<file path="src/rtl/key_debounce_if.sv">
// Button-conditioning bus: raw key level in, debounced level, edge pulses,
// busy flag and press count out. master = key source/observer, slave = debouncer.
interface key_debounce_if;
  logic       KEY_IN;
  logic       KEY_STATE;
  logic       KEY_RISE;
  logic       KEY_FALL;
  logic       BUSY;
  logic [7:0] PRESS_CNT;

  modport master (
    output KEY_IN,
    input  KEY_STATE, KEY_RISE, KEY_FALL, BUSY, PRESS_CNT
  );

  modport slave (
    input  KEY_IN,
    output KEY_STATE, KEY_RISE, KEY_FALL, BUSY, PRESS_CNT
  );
endinterface

</file>
<file path="src/rtl/key_debounce.sv">
// Two-flop synchroniser plus counter FSM that debounces a raw key and emits edge pulses.
// Latency DEBOUNCE_CYCLES+2 edges from a held input change to KEY_STATE; no backpressure.
module key_debounce #(
  parameter int DEBOUNCE_CYCLES = 2000000,
  parameter int CNT_W           = 21
) (
  input  logic          CLK,
  input  logic          RST_n,
  key_debounce_if.slave bus
);

  typedef enum logic [1:0] {
    IDLE_LOW  = 2'd0,
    WAIT_HIGH = 2'd1,
    IDLE_HIGH = 2'd2,
    WAIT_LOW  = 2'd3
  } state_t;

  localparam logic [CNT_W-1:0] CNT_LAST = CNT_W'(DEBOUNCE_CYCLES - 1);
  localparam logic [CNT_W-1:0] CNT_ONE  = CNT_W'(1);

  logic             sync1;
  logic             sync2;
  state_t           state;
  logic [CNT_W-1:0] cnt;
  logic             key_state;
  logic             key_rise;
  logic             key_fall;
  logic [7:0]       press_cnt;

  always_ff @(posedge CLK or negedge RST_n) begin
    if (!RST_n) begin
      sync1 <= 1'b0;
      sync2 <= 1'b0;
    end else begin
      sync1 <= bus.KEY_IN;
      sync2 <= sync1;
    end
  end

  // Pulses default low every cycle so each accepted edge yields exactly one cycle.
  always_ff @(posedge CLK or negedge RST_n) begin
    if (!RST_n) begin
      state     <= IDLE_LOW;
      cnt       <= '0;
      key_state <= 1'b0;
      key_rise  <= 1'b0;
      key_fall  <= 1'b0;
      press_cnt <= 8'd0;
    end else begin
      key_rise <= 1'b0;
      key_fall <= 1'b0;
      case (state)
        IDLE_LOW: begin
          if (sync2) begin
            state <= WAIT_HIGH;
            cnt   <= CNT_ONE;
          end else begin
            cnt <= '0;
          end
        end
        WAIT_HIGH: begin
          if (!sync2) begin
            state <= IDLE_LOW;
            cnt   <= '0;
          end else if (cnt == CNT_LAST) begin
            state     <= IDLE_HIGH;
            cnt       <= '0;
            key_state <= 1'b1;
            key_rise  <= 1'b1;
            press_cnt <= press_cnt + 8'd1;
          end else begin
            cnt <= cnt + CNT_ONE;
          end
        end
        IDLE_HIGH: begin
          if (!sync2) begin
            state <= WAIT_LOW;
            cnt   <= CNT_ONE;
          end else begin
            cnt <= '0;
          end
        end
        WAIT_LOW: begin
          if (sync2) begin
            state <= IDLE_HIGH;
            cnt   <= '0;
          end else if (cnt == CNT_LAST) begin
            state     <= IDLE_LOW;
            cnt       <= '0;
            key_state <= 1'b0;
            key_fall  <= 1'b1;
          end else begin
            cnt <= cnt + CNT_ONE;
          end
        end
        default: begin
          state <= IDLE_LOW;
          cnt   <= '0;
        end
      endcase
    end
  end

  assign bus.KEY_STATE = key_state;
  assign bus.KEY_RISE  = key_rise;
  assign bus.KEY_FALL  = key_fall;
  assign bus.BUSY      = (state == WAIT_HIGH) || (state == WAIT_LOW);
  assign bus.PRESS_CNT = press_cnt;

endmodule

</file>
<file path="src/flat_wrapper.sv">
// flat-port wrapper written by rule: the top's interface ports become plain ports
module key_debounce_flat 
#(
  parameter int DEBOUNCE_CYCLES = 2000000,
  parameter int CNT_W           = 21
)
  (CLK, RST_n, bus_KEY_IN, bus_KEY_STATE, bus_KEY_RISE, bus_KEY_FALL, bus_BUSY, bus_PRESS_CNT);
  key_debounce_if bus_i ();
  input  logic CLK;
  input  logic RST_n;
  input wire logic [$bits(bus_i.KEY_IN)-1:0] bus_KEY_IN;
  output wire logic [$bits(bus_i.KEY_STATE)-1:0] bus_KEY_STATE;
  output wire logic [$bits(bus_i.KEY_RISE)-1:0] bus_KEY_RISE;
  output wire logic [$bits(bus_i.KEY_FALL)-1:0] bus_KEY_FALL;
  output wire logic [$bits(bus_i.BUSY)-1:0] bus_BUSY;
  output wire logic [$bits(bus_i.PRESS_CNT)-1:0] bus_PRESS_CNT;
  assign bus_i.KEY_IN = bus_KEY_IN;
  assign bus_KEY_STATE = bus_i.KEY_STATE;
  assign bus_KEY_RISE = bus_i.KEY_RISE;
  assign bus_KEY_FALL = bus_i.KEY_FALL;
  assign bus_BUSY = bus_i.BUSY;
  assign bus_PRESS_CNT = bus_i.PRESS_CNT;
  key_debounce #(.DEBOUNCE_CYCLES(DEBOUNCE_CYCLES), .CNT_W(CNT_W)) u_core (.CLK(CLK), .RST_n(RST_n), .bus(bus_i));
endmodule
</file>
<file path="config.mk">
export PLATFORM = asap7
export DESIGN_NAME = key_debounce_flat
export DESIGN_NICKNAME = d
export VERILOG_FILES = /design/src/rtl/key_debounce_if.sv /design/src/rtl/key_debounce.sv /design/src/flat_wrapper.sv
export SDC_FILE = /design/constraint.sdc
export NUM_CORES = 1
export LEC_CHECK = 0
export BUFFER_PORTS_ARGS = -buffer_cell BUFx2_ASAP7_75t_R
export CAP_MARGIN = 20
export CORE_ASPECT_RATIO = 0.9
export CORE_UTILIZATION = 50
export CORNER = TC
export DETAILED_ROUTE_END_ITERATION = 10
export PLACE_DENSITY = 0.78
export SETUP_SLACK_MARGIN = 10.0
export SLEW_MARGIN = 10
export SYNTH_ARGS = -nofsm -noshare
export SYNTH_HDL_FRONTEND = slang
export SYNTH_SLANG_ARGS = --single-unit
</file>
<file path="constraint.sdc">
# times in ps, capacitances in fF
create_clock -name CLK -period 410 [get_ports CLK]
set_clock_uncertainty 20 [all_clocks]
set_input_delay 20.5 -clock CLK [delete_from_list [all_inputs] [get_ports CLK]]
set_output_delay 20.5 -clock CLK [all_outputs]
set_load 2 [all_outputs]
</file>
==> impl_metrics.json, run 1 <==
{
  "outcome": "finished, final reports clean",
  "fin_setup_tns_ps": 0,
  "synthesis.area_um2": 25.7,
  "htreeDepth": 2,
  "grt_max_degree": 37,
  "synth_top_area_cell": "DFFASRHQNx1",
  "max_freq_mhz": 2640,
  "grt_pass1_vias": 1458,
  "path_buf_inv": 0,
  "rsz0062_at_grt": "false",
  "drt_first_pass_iters": 2,
  "dieArea_um2": 84.1,
  "drt-m2-wl_um": 153,
  "cts_tree": "built",
  "cts_root_buf": "BUFx2",
  "p_per_area_nw_per_um2": 6290,
  "cts_inserted_buffers": 5,
  "end_kind": "register",
  "nNetsFinal": 227,
  "drc": 0,
  "finalHoldViolCount": 0,
  "seq_area_frac_synth": 0.531,
  "core_area_um2": 48.6,
  "dieHeight_um": 8.80,
  "num_vias": 1609,
  "clk_latency_ps": 53,
  "top_layer": "M5",
  "layout-drive-gt1-share": 0.249,
  "wl_m3_um": 195,
  "crit_chain": "OR5x1 -> OR5x1 -> OR4x1 -> OR5x1 -> XNOR2x1",
  "hold_class": "in -> async",
  "r2r_setup_slack_ps": 31,
  "area_growth_pct": 18.8,
  "syn_inst": 165,
  "max-cap-violations": 0,
  "ys_ff_latch": 36,
  "timing.final.max_slew_violations": 0,
  "place_area_um2": 29.4,
  "crit_family": "simple AND/OR/NAND/NOR gates",
  "setup_violations": 0,
  "clk_pin_slew_ps": 32,
  "fin_crit_sh": 0.924,
  "fin_util": 0.628,
  "synth_area_leaders": "DFFASRHQNx1 (53%), NAND2x1 (5.4%), OR3x1 (5.4%)",
  "dp.cells": 259,
  "first_iter_violations": 44,
  "row_count": 24,
  "numPortBuffers": 14,
  "fp.dieW_um": 9.56,
  "m4_wirelength_um": 23,
  "vias_per_cell": 5.89,
  "cpPeakStageDelay_ps": 77,
  "fin_area_um2": 30.5,
  "required_ps": 425,
  "ir_drop_v": 0.00198,
  "path_class": "reg -> reg",
  "n_antenna_cell": 0,
  "layoutNonFillerInstCount": 273,
  "crit_fanout": 9,
  "critPathMostFrequentCell": "OR5x1",
  "ff2ff_path_depth": 5,
  "r2r-end": "u_core.bus.PRESS_CNT[6]$_DFFE_PN0P_",
  "critPathLaunchType": "register",
  "slowest_stage": "DFFASRHQNx1",
  "fin_crit_ps": 379,
  "p_leak_nw": 19.7,
  "cts_sinks": 36,
  "yosys_warnings": 1,
  "ys_types": 23,
  "start_util": 0.528,
  "syn_area_per_cell_um2": 0.156,
  "routed_wl_um": 388,
  "hpwl_um": 276,
  "cts_buffer_depth": 2,
  "timing.rr.start": "u_core.cnt[2]$_DFF_PN0_",
  "grt_usage": 0.0633,
  "worstPathArrival_ps": 394,
  "postRouteAntennaNets": 0,
  "wire_per_inst_um": 1.42,
  "grt_pass1_wl_um": 657,
  "slew_headroom": 0.523,
  "grt.overflow.total": 0,
  "max_slew.worst_pin.slew_ps": 153,
  "post_cts_resized": 0,
  "synth_top_area_share": 0.531,
  "io_pins": 15,
  "place_congestion": 0.491
}
## worst register-to-register path: stages (launching register included)
cell and delay (ps):
DFFASRHQNx1 77, OR5x1 66, OR5x1 59, OR4x1 66, OR5x1 60, XNOR2x1 14
## cells by family (layout without fill, tap and decap cells)
family / Yosys count / in the layout / share of synthesized area
AO/OA/AOI/OAI: 14 / 14 / 0.0670
XOR/XNOR: 11 / 11 / 0.0698
buffers and inverters: 26 / 51 / 0.0528
flip-flops: 36 / 36 / 0.531
other: 1 / 36 / 0.00170
AND/OR/NAND/NOR: 77 / 77 / 0.278
## metrics by stage
stage / hold slack, ps / setup slack (ps) / total power [mW]
6_report: 4.52 / 31.0 / 0.192
5_1_grt: 2.56 / 19.8 / 0.200
4_1_cts: 2.19 / 30.9 / 0.193
3_5_place_dp: 5.98 / 31.3 / 0.134
3_3_place_gp: 5.87 / 37.1 / 0.134
2_1_floorplan: -20.7 / 41.3 / 0.126
## final cells by class
type	instances	area, um^2
clock buffer	7	0.642
inverter	21	0.919
timing repair buffer	22	1.63
multi-input combinational	102	10.6
tap	48	1.40
fill	267	18.1
sequential	36	13.6
clock inverter	1	0.0729
tie	36	1.57
## cell usage after synthesis, drive strengths merged
cell,instances
AND2,5
AND3,14
AOI21,2
AOI211,1
BUF,5
DFFASRHQN,36
INV,21
NAND2,16
NOR2,4
NOR3,1
OA21,5
OA211,1
OA31,1
OAI21,4
OR2,5
OR3,16
OR4,10
OR5,6
TIEHI,1
XNOR2,9
XOR2,2
## sequential cells by signal (all words and copies together) (netlist names)
register              flops
u_core.sync1              1
u_core.bus.PRESS_CNT      8
u_core.bus.KEY_RISE       1
u_core.bus.KEY_STATE      1
u_core.cnt               21
u_core.bus.KEY_FALL       1
u_core.state              2
u_core.sync2              1
## worst max path at each step
| stage | start | to | slack (ps) | cells after the start |
|---|---|---|---|---|
| after detailed placement | u_core.cnt[2]$_DFF_PN0_ | u_core.bus.PRESS_CNT[6]$_DFFE_PN0P_ | 31 | 5 |
| after CTS | u_core.cnt[2]$_DFF_PN0_ | u_core.bus.PRESS_CNT[6]$_DFFE_PN0P_ | 31 | 5 |
| final | u_core.cnt[2]$_DFF_PN0_ | u_core.bus.PRESS_CNT[6]$_DFFE_PN0P_ | 31 | 5 |
| after floorplan | u_core.cnt[0]$_DFF_PN0_ | u_core.bus.PRESS_CNT[6]$_DFFE_PN0P_ | 41 | 6 |
| after global routing | u_core.cnt[2]$_DFF_PN0_ | u_core.bus.PRESS_CNT[6]$_DFFE_PN0P_ | 20 | 5 |
| after global placement | u_core.cnt[2]$_DFF_PN0_ | u_core.bus.PRESS_CNT[6]$_DFFE_PN0P_ | 37 | 5 |
## placed cells by master (no fill, tap or decap)
cell         count
OA31x2           1
OA211x2          1
OR2x2            5
BUFx2           26
NOR2x1           4
XNOR2x1          2
XNOR2x2          7
AND3x1          14
OR5x1            6
AND2x2           5
TIEHIx1         36
NAND2x1         16
OAI21x1          4
OR4x1           10
BUFx10           1
AOI211x1         1
AOI21x1          2
XOR2x2           2
OA21x2           5
NOR3x1           1
BUFx3            2
DFFASRHQNx1     36
OR3x1           16
INVx1           21
INVx3            1
## layer usage
metal,vias to the layer above,GRT usage
M1,633,-
M6,0,0
M2,893,0.140
M7,-,0
M4,18,0.0265
M5,0,0.0282
M3,65,0.118
## power breakdown
group | switching, mW | leakage [nW] | internal, mW
logic | 0.0305 | 13.7 | 0.0236
registers | 0.00762 | 5.25 | 0.0712
clock network | 0.0333 | 0.793 | 0.0259
total | 0.0713 | 19.7 | 0.121
## timing repair
item / 4_1_cts / 5_1_grt
hold buffers: 6 / 0
hold endpoints to repair: 37 / 0
setup buffers: 0 / 0
Power figures use the tool's default switching activity.
==> run 2: changes to the inputs <==
--- a/config.mk
+++ b/config.mk
@@ -5,13 +5,12 @@
 export SDC_FILE = /design/constraint.sdc
 export NUM_CORES = 1
 export LEC_CHECK = 0
-export BUFFER_PORTS_ARGS = -buffer_cell BUFx2_ASAP7_75t_R
 export CAP_MARGIN = 20
-export CORE_ASPECT_RATIO = 0.9
 export CORE_UTILIZATION = 50
 export CORNER = TC
 export DETAILED_ROUTE_END_ITERATION = 10
-export PLACE_DENSITY = 0.78
+export DONT_BUFFER_PORTS = 1
+export PLACE_DENSITY = 0.76
 export SETUP_SLACK_MARGIN = 10.0
 export SLEW_MARGIN = 10
 export SYNTH_ARGS = -nofsm -noshare
==> run 2 against run 1 <==
  * Critical path depth did not move
  * Register-to-register slack about the same
  * Utilization shrank 3.1 points
  * Largest cell class unchanged
  * Power rose by 1.0%
  * Via count shrank 0.93%
  * Sequential share of layout area rose by 1.0 points
  * Design area is 2.2% lower
  * Wire length down 2.6%
  * First-iteration DRC count is 57% lower
==> impl_metrics.json, run 2 (synthesized netlist as in run 1, its figures left out) <==
{
  "outcome": "finished, final reports clean",
  "path_class": "reg -> reg",
  "dieArea_um2": 84.0,
  "layout-drive-gt1-share": 0.207,
  "end_kind": "register",
  "ir_drop_v": 0.00229,
  "max_freq_mhz": 2630,
  "grt_max_degree": 37,
  "fin_crit_sh": 0.928,
  "clk_latency_ps": 52,
  "dp.cells": 249,
  "start_util": 0.513,
  "drc": 0,
  "p_per_area_nw_per_um2": 6500,
  "io_pins": 15,
  "core_area_um2": 50.0,
  "drt_first_pass_iters": 2,
  "required_ps": 424,
  "fin_setup_tns_ps": 0,
  "clk_pin_slew_ps": 34,
  "largest_reg_flops": 21,
  "routed_wl_um": 378,
  "numPortBuffers": 0,
  "hold_class": "in -> async",
  "grt_pass1_vias": 1468,
  "cts_tree": "built",
  "dieHeight_um": 9.17,
  "cts_root_buf": "BUFx2",
  "vias_per_cell": 6.02,
  "timing.final.max_slew_violations": 0,
  "postCtsHoldBufs": 8,
  "crit_family": "simple AND/OR/NAND/NOR gates",
  "wl_m3_um": 190,
  "drt-m2-wl_um": 150,
  "cts_inserted_buffers": 5,
  "slew_headroom": 0.531,
  "cpPeakStageDelay_ps": 78,
  "grt_usage": 0.0588,
  "largest_register": "u_core.cnt",
  "wire_per_inst_um": 1.43,
  "p_total_mw": 0.194,
  "max-cap-violations": 0,
  "layoutNonFillerInstCount": 265,
  "htreeDepth": 2,
  "critPathLaunchType": "register",
  "row_count": 26,
  "worstPathArrival_ps": 394,
  "fp.dieW_um": 9.17,
  "m4_wirelength_um": 25,
  "area_growth_pct": 16.2,
  "final_cell_mix": "DFFASRHQNx1 (36), TIEHIx1 (36), INVx1 (21)",
  "first_iter_violations": 19,
  "hpwl_um": 277,
  "grt.overflow.total": 0,
  "finalHoldViolCount": 0,
  "cts_buffer_depth": 2,
  "path_buf_inv": 0,
  "nNetsFinal": 215,
  "crit_fanout": 9,
  "num_vias": 1594,
  "slowest_stage": "DFFASRHQNx1",
  "crit_chain": "OR5x1 -> OR5x1 -> OR4x1 -> OR5x1 -> XNOR2x1",
  "postRouteAntennaNets": 0,
  "register_area_um2": 13.6,
  "grt_pass1_wl_um": 649,
  "max_slew.worst_pin.slew_ps": 150,
  "rsz0062_at_grt": "false",
  "p_leak_nw": 18.3,
  "post-cts-setup-buffer-count": 0,
  "setup_violations": 0,
  "n_antenna_cell": 0,
  "fin_crit_ps": 380,
  "fill_cells": 302,
  "post_cts_resized": 0,
  "cts_sinks": 36,
  "multi_input_comb_area_um2": 10.6,
  "critPathMostFrequentCell": "OR5x1",
  "place_congestion": 0.485
}
==> run 2: tightest hold or removal path: cells and delay by family <==
family	cells	cell delay [ps]
buffers and inverters	3	98
==> run 2: routing by layer <==
layer  GRT usage  share of wire  vias up
M6             0              0        0
M1             -              -      608
M3         0.119           0.50       72
M4        0.0235          0.066       15
M5        0.0160          0.029        0
M2         0.128           0.40      899
M7             0              0        -
==> run 2: metrics by stage <==
step	util	cell area, um^2	hold WS [ps]	setup WS, ps
after floorplan	-	27.2	-20.7	41.3
after global placement	0.569	28.5	-19.7	33.8
after detailed placement	0.569	28.5	-19.8	28.4
after CTS	0.596	29.8	4.70	30.4
after global routing	0.596	29.8	6.70	19.8
final	0.596	29.8	3.07	29.6
==> run 2: cell type report <==
class | count | share of cell area
Clock inverter | 1 | 0.00244
Timing Repair Buffer | 10 | 0.0254
Clock buffer | 7 | 0.0239
Tie cell | 36 | 0.0528
Inverter | 21 | 0.0308
Sequential cell | 36 | 0.457
Multi-Input combinational cell | 102 | 0.357
Tap cell | 52 | 0.0508
==> run 2: power breakdown <==
part           switching [mW]  internal, mW
registers             0.00733        0.0712
logic                  0.0300        0.0224
clock network          0.0334        0.0297
==> run 2: final timing paths <==
path / from / depth (start not counted) / endpoint / slack [ps]
hold / removal: RST_n / 3 / u_core.cnt[0]$_DFF_PN0_ / 3
min in group CLK: bus_KEY_IN / 5 / u_core.sync1$_DFF_PN0_ / 11
setup / recovery: u_core.cnt[2]$_DFF_PN0_ / 5 / u_core.bus.PRESS_CNT[6]$_DFFE_PN0P_ / 30
max in group asynchronous: RST_n / 3 / u_core.cnt[5]$_DFF_PN0_ / 333
hold reg to reg: u_core.sync1$_DFF_PN0_ / 1 / u_core.sync2$_DFF_PN0_ / 27
setup reg to reg: u_core.cnt[2]$_DFF_PN0_ / 5 / u_core.bus.PRESS_CNT[6]$_DFFE_PN0P_ / 30
==> run 3: changes to the inputs <==
--- a/config.mk
+++ b/config.mk
@@ -10,7 +10,7 @@
 export CORNER = TC
 export DETAILED_ROUTE_END_ITERATION = 10
 export DONT_BUFFER_PORTS = 1
-export PLACE_DENSITY = 0.76
+export PLACE_DENSITY = 0.79
 export SETUP_SLACK_MARGIN = 10.0
 export SLEW_MARGIN = 10
 export SYNTH_ARGS = -nofsm -noshare
==> constraint.sdc (replaced) <==
# times in ps, capacitances in fF
create_clock -name CLK -period 470 [get_ports CLK]
set_clock_uncertainty 20 [all_clocks]
set_input_delay 23.5 -clock CLK [delete_from_list [all_inputs] [get_ports CLK]]
set_output_delay 23.5 -clock CLK [all_outputs]
set_load 2 [all_outputs]
==> run 3 against run 2 <==
  * Clock power fell by 22%
  * Global-route usage is essentially flat
  * Combinational power is 24% lower
  * Wire length rose by 2.4%
  * Critical path type unchanged
  * Flip-flop and latch count did not move
  * First-iteration DRC count up 16%
  * Sequential power is 8.8% lower
  * Die area did not move
  * Non-clock buffer count decreased by 2
  * Setup slack improved by 53 ps
  * Highest routed layer unchanged
==> impl_metrics.json, run 3 (synthesized netlist as in run 1, its figures left out) <==
{
  "outcome": "finished, final reports clean",
  "p_leak_nw": 17.8,
  "cts_buffer_depth": 2,
  "fin_util": 0.590,
  "dp.cells": 247,
  "postRouteAntennaNets": 0,
  "final_cell_mix": "DFFASRHQNx1 (36), TIEHIx1 (36), INVx1 (21)",
  "drt_first_pass_iters": 3,
  "io_pins": 15,
  "post_cts_resized": 0,
  "htreeDepth": 2,
  "path_buf_inv": 0,
  "place_congestion": 0.512,
  "start_util": 0.513,
  "grt_max_degree": 37,
  "wire_per_inst_um": 1.48,
  "core_area_um2": 50.0,
  "clk_latency_ps": 52,
  "vias_per_cell": 6.00,
  "crit_fanout": 9,
  "combPwrFrac": 0.248,
  "routed_wl_um": 387,
  "slew_headroom": 0.515,
  "p_per_area_nw_per_um2": 5450,
  "end_kind": "register",
  "critPathLaunchType": "register",
  "cts_inserted_buffers": 5,
  "p_sw_mw": 0.0604,
  "num_vias": 1572,
  "post-cts-setup-buffer-count": 0,
  "worstPathArrival_ps": 402,
  "grt_pass1_wl_um": 648,
  "fin_crit_sh": 0.823,
  "area_growth_pct": 14.9,
  "switching_share": 0.375,
  "row_count": 26,
  "layout-drive-gt1-share": 0.195,
  "n_antenna_cell": 0,
  "finalHoldViolCount": 0,
  "max_slew.worst_pin.slew_ps": 155,
  "first_iter_violations": 22,
  "use_m4": 0.0211,
  "clkPwrFrac": 0.307,
  "cts_tree": "built",
  "m2_usage": 0.133,
  "grt_util_m3": 0.114,
  "nNetsFinal": 213,
  "crit_family": "simple AND/OR/NAND/NOR gates",
  "grt.overflow.total": 0,
  "grt_usage": 0.0591,
  "layoutNonFillerInstCount": 262,
  "p_int_mw": 0.101,
  "hpwl_um": 273,
  "slowest_stage": "DFFASRHQNx1",
  "grt.busiest_layer": "M2",
  "cts_sinks": 36,
  "clk_pin_slew_ps": 32,
  "setup_violations": 0,
  "fin_crit_ps": 387,
  "cts_root_buf": "BUFx2",
  "timing.final.max_slew_violations": 0,
  "crit_chain": "OR5x1 -> OR5x1 -> OR4x1 -> OR3x1 -> XNOR2x2",
  "largest_reg_flops": 21,
  "rsz0062_at_grt": "false",
  "path_class": "reg -> reg",
  "hold_class": "in -> async",
  "whs_ps": 6.22,
  "required_ps": 485,
  "ir_drop_v": 0.00141,
  "critPathMostFrequentCell": "OR5x1",
  "fp.dieW_um": 9.17,
  "grt_pass1_vias": 1457,
  "fin_setup_tns_ps": 0,
  "cpPeakStageDelay_ps": 84,
  "largest_register": "u_core.cnt",
  "dieArea_um2": 84.0,
  "drc": 0,
  "numPortBuffers": 0,
  "pwr-share-seq": 0.445,
  "max-cap-violations": 0,
  "dieHeight_um": 9.17,
  "max_freq_mhz": 2580
}
-- run 3: cell types whose count changed in the layout (fill, tap and decap cells not counted) --
| cell | before | now |
|---|---|---|
| BUFx10 | 0 | 1 |
| BUFx2 | 13 | 14 |
| BUFx3 | 2 | 0 |
| BUFx8 | 2 | 0 |
| INVx3 | 1 | 0 |
-- run 3: layer usage --
layer / routed length [um] / part of all wire
M7: 0 / 0
M6: 0 / 0
M5: 12 / 0.031
M4: 33 / 0.085
M3: 189 / 0.49
M2: 152 / 0.39
-- run 3: timing repair --
action	4_1_cts	5_1_grt
setup endpoints to repair	0	0
hold endpoints to repair	37	0
hold buffers	8	0
-- run 3: final timing paths --
| path | startpoint | end | slack [ps] | cells after the start |
|---|---|---|---|---|
| setup / recovery | u_core.cnt[0]$_DFF_PN0_ | u_core.bus.PRESS_CNT[4]$_DFFE_PN0P_ | 83 | 5 |
| max in group asynchronous | RST_n | u_core.bus.PRESS_CNT[1]$_DFFE_PN0P_ | 385 | 3 |
| hold / removal | RST_n | u_core.cnt[13]$_DFF_PN0_ | 6 | 3 |
| setup reg to reg | u_core.cnt[0]$_DFF_PN0_ | u_core.bus.PRESS_CNT[4]$_DFFE_PN0P_ | 83 | 5 |
| min in group CLK | bus_KEY_IN | u_core.sync1$_DFF_PN0_ | 17 | 5 |
| hold reg to reg | u_core.sync1$_DFF_PN0_ | u_core.sync2$_DFF_PN0_ | 25 | 1 |
-- run 3: final cells by class --
class	instances	area [um^2]
Tie cell	36	1.57
Clock buffer	7	0.642
Timing Repair Buffer	8	0.583
Multi-Input combinational cell	102	10.6
Inverter	21	0.919
Sequential cell	36	13.6
Fill cell	262	20.5
Tap cell	52	1.52
-- run 3: worst register-to-register path, stage by stage, from the launching register on --
cell	delay, ps
DFFASRHQNx1	84
OR5x1	69
OR5x1	58
OR4x1	66
OR3x1	43
XNOR2x2	30
-- run 3: power groups by stage --
stage	clock network, mW	registers (mW)	logic (mW)
CTS	0.0504	0.0716	0.0398
global placement	0	0.0732	0.0366
detailed placement	0	0.0736	0.0368
global route	0.0524	0.0723	0.0421
floorplan	0	0.0698	0.0400
finish	0.0495	0.0716	0.0399
-- run 3: through the flow --
step	setup slack, ps	total power, mW	instance area, um^2
2_1_floorplan	101	0.110	27.2
3_3_place_gp	86.0	0.110	28.3
3_5_place_dp	80.3	0.110	28.3
4_1_cts	84.6	0.162	29.5
5_1_grt	76.2	0.167	29.5
6_report	83.0	0.161	29.5
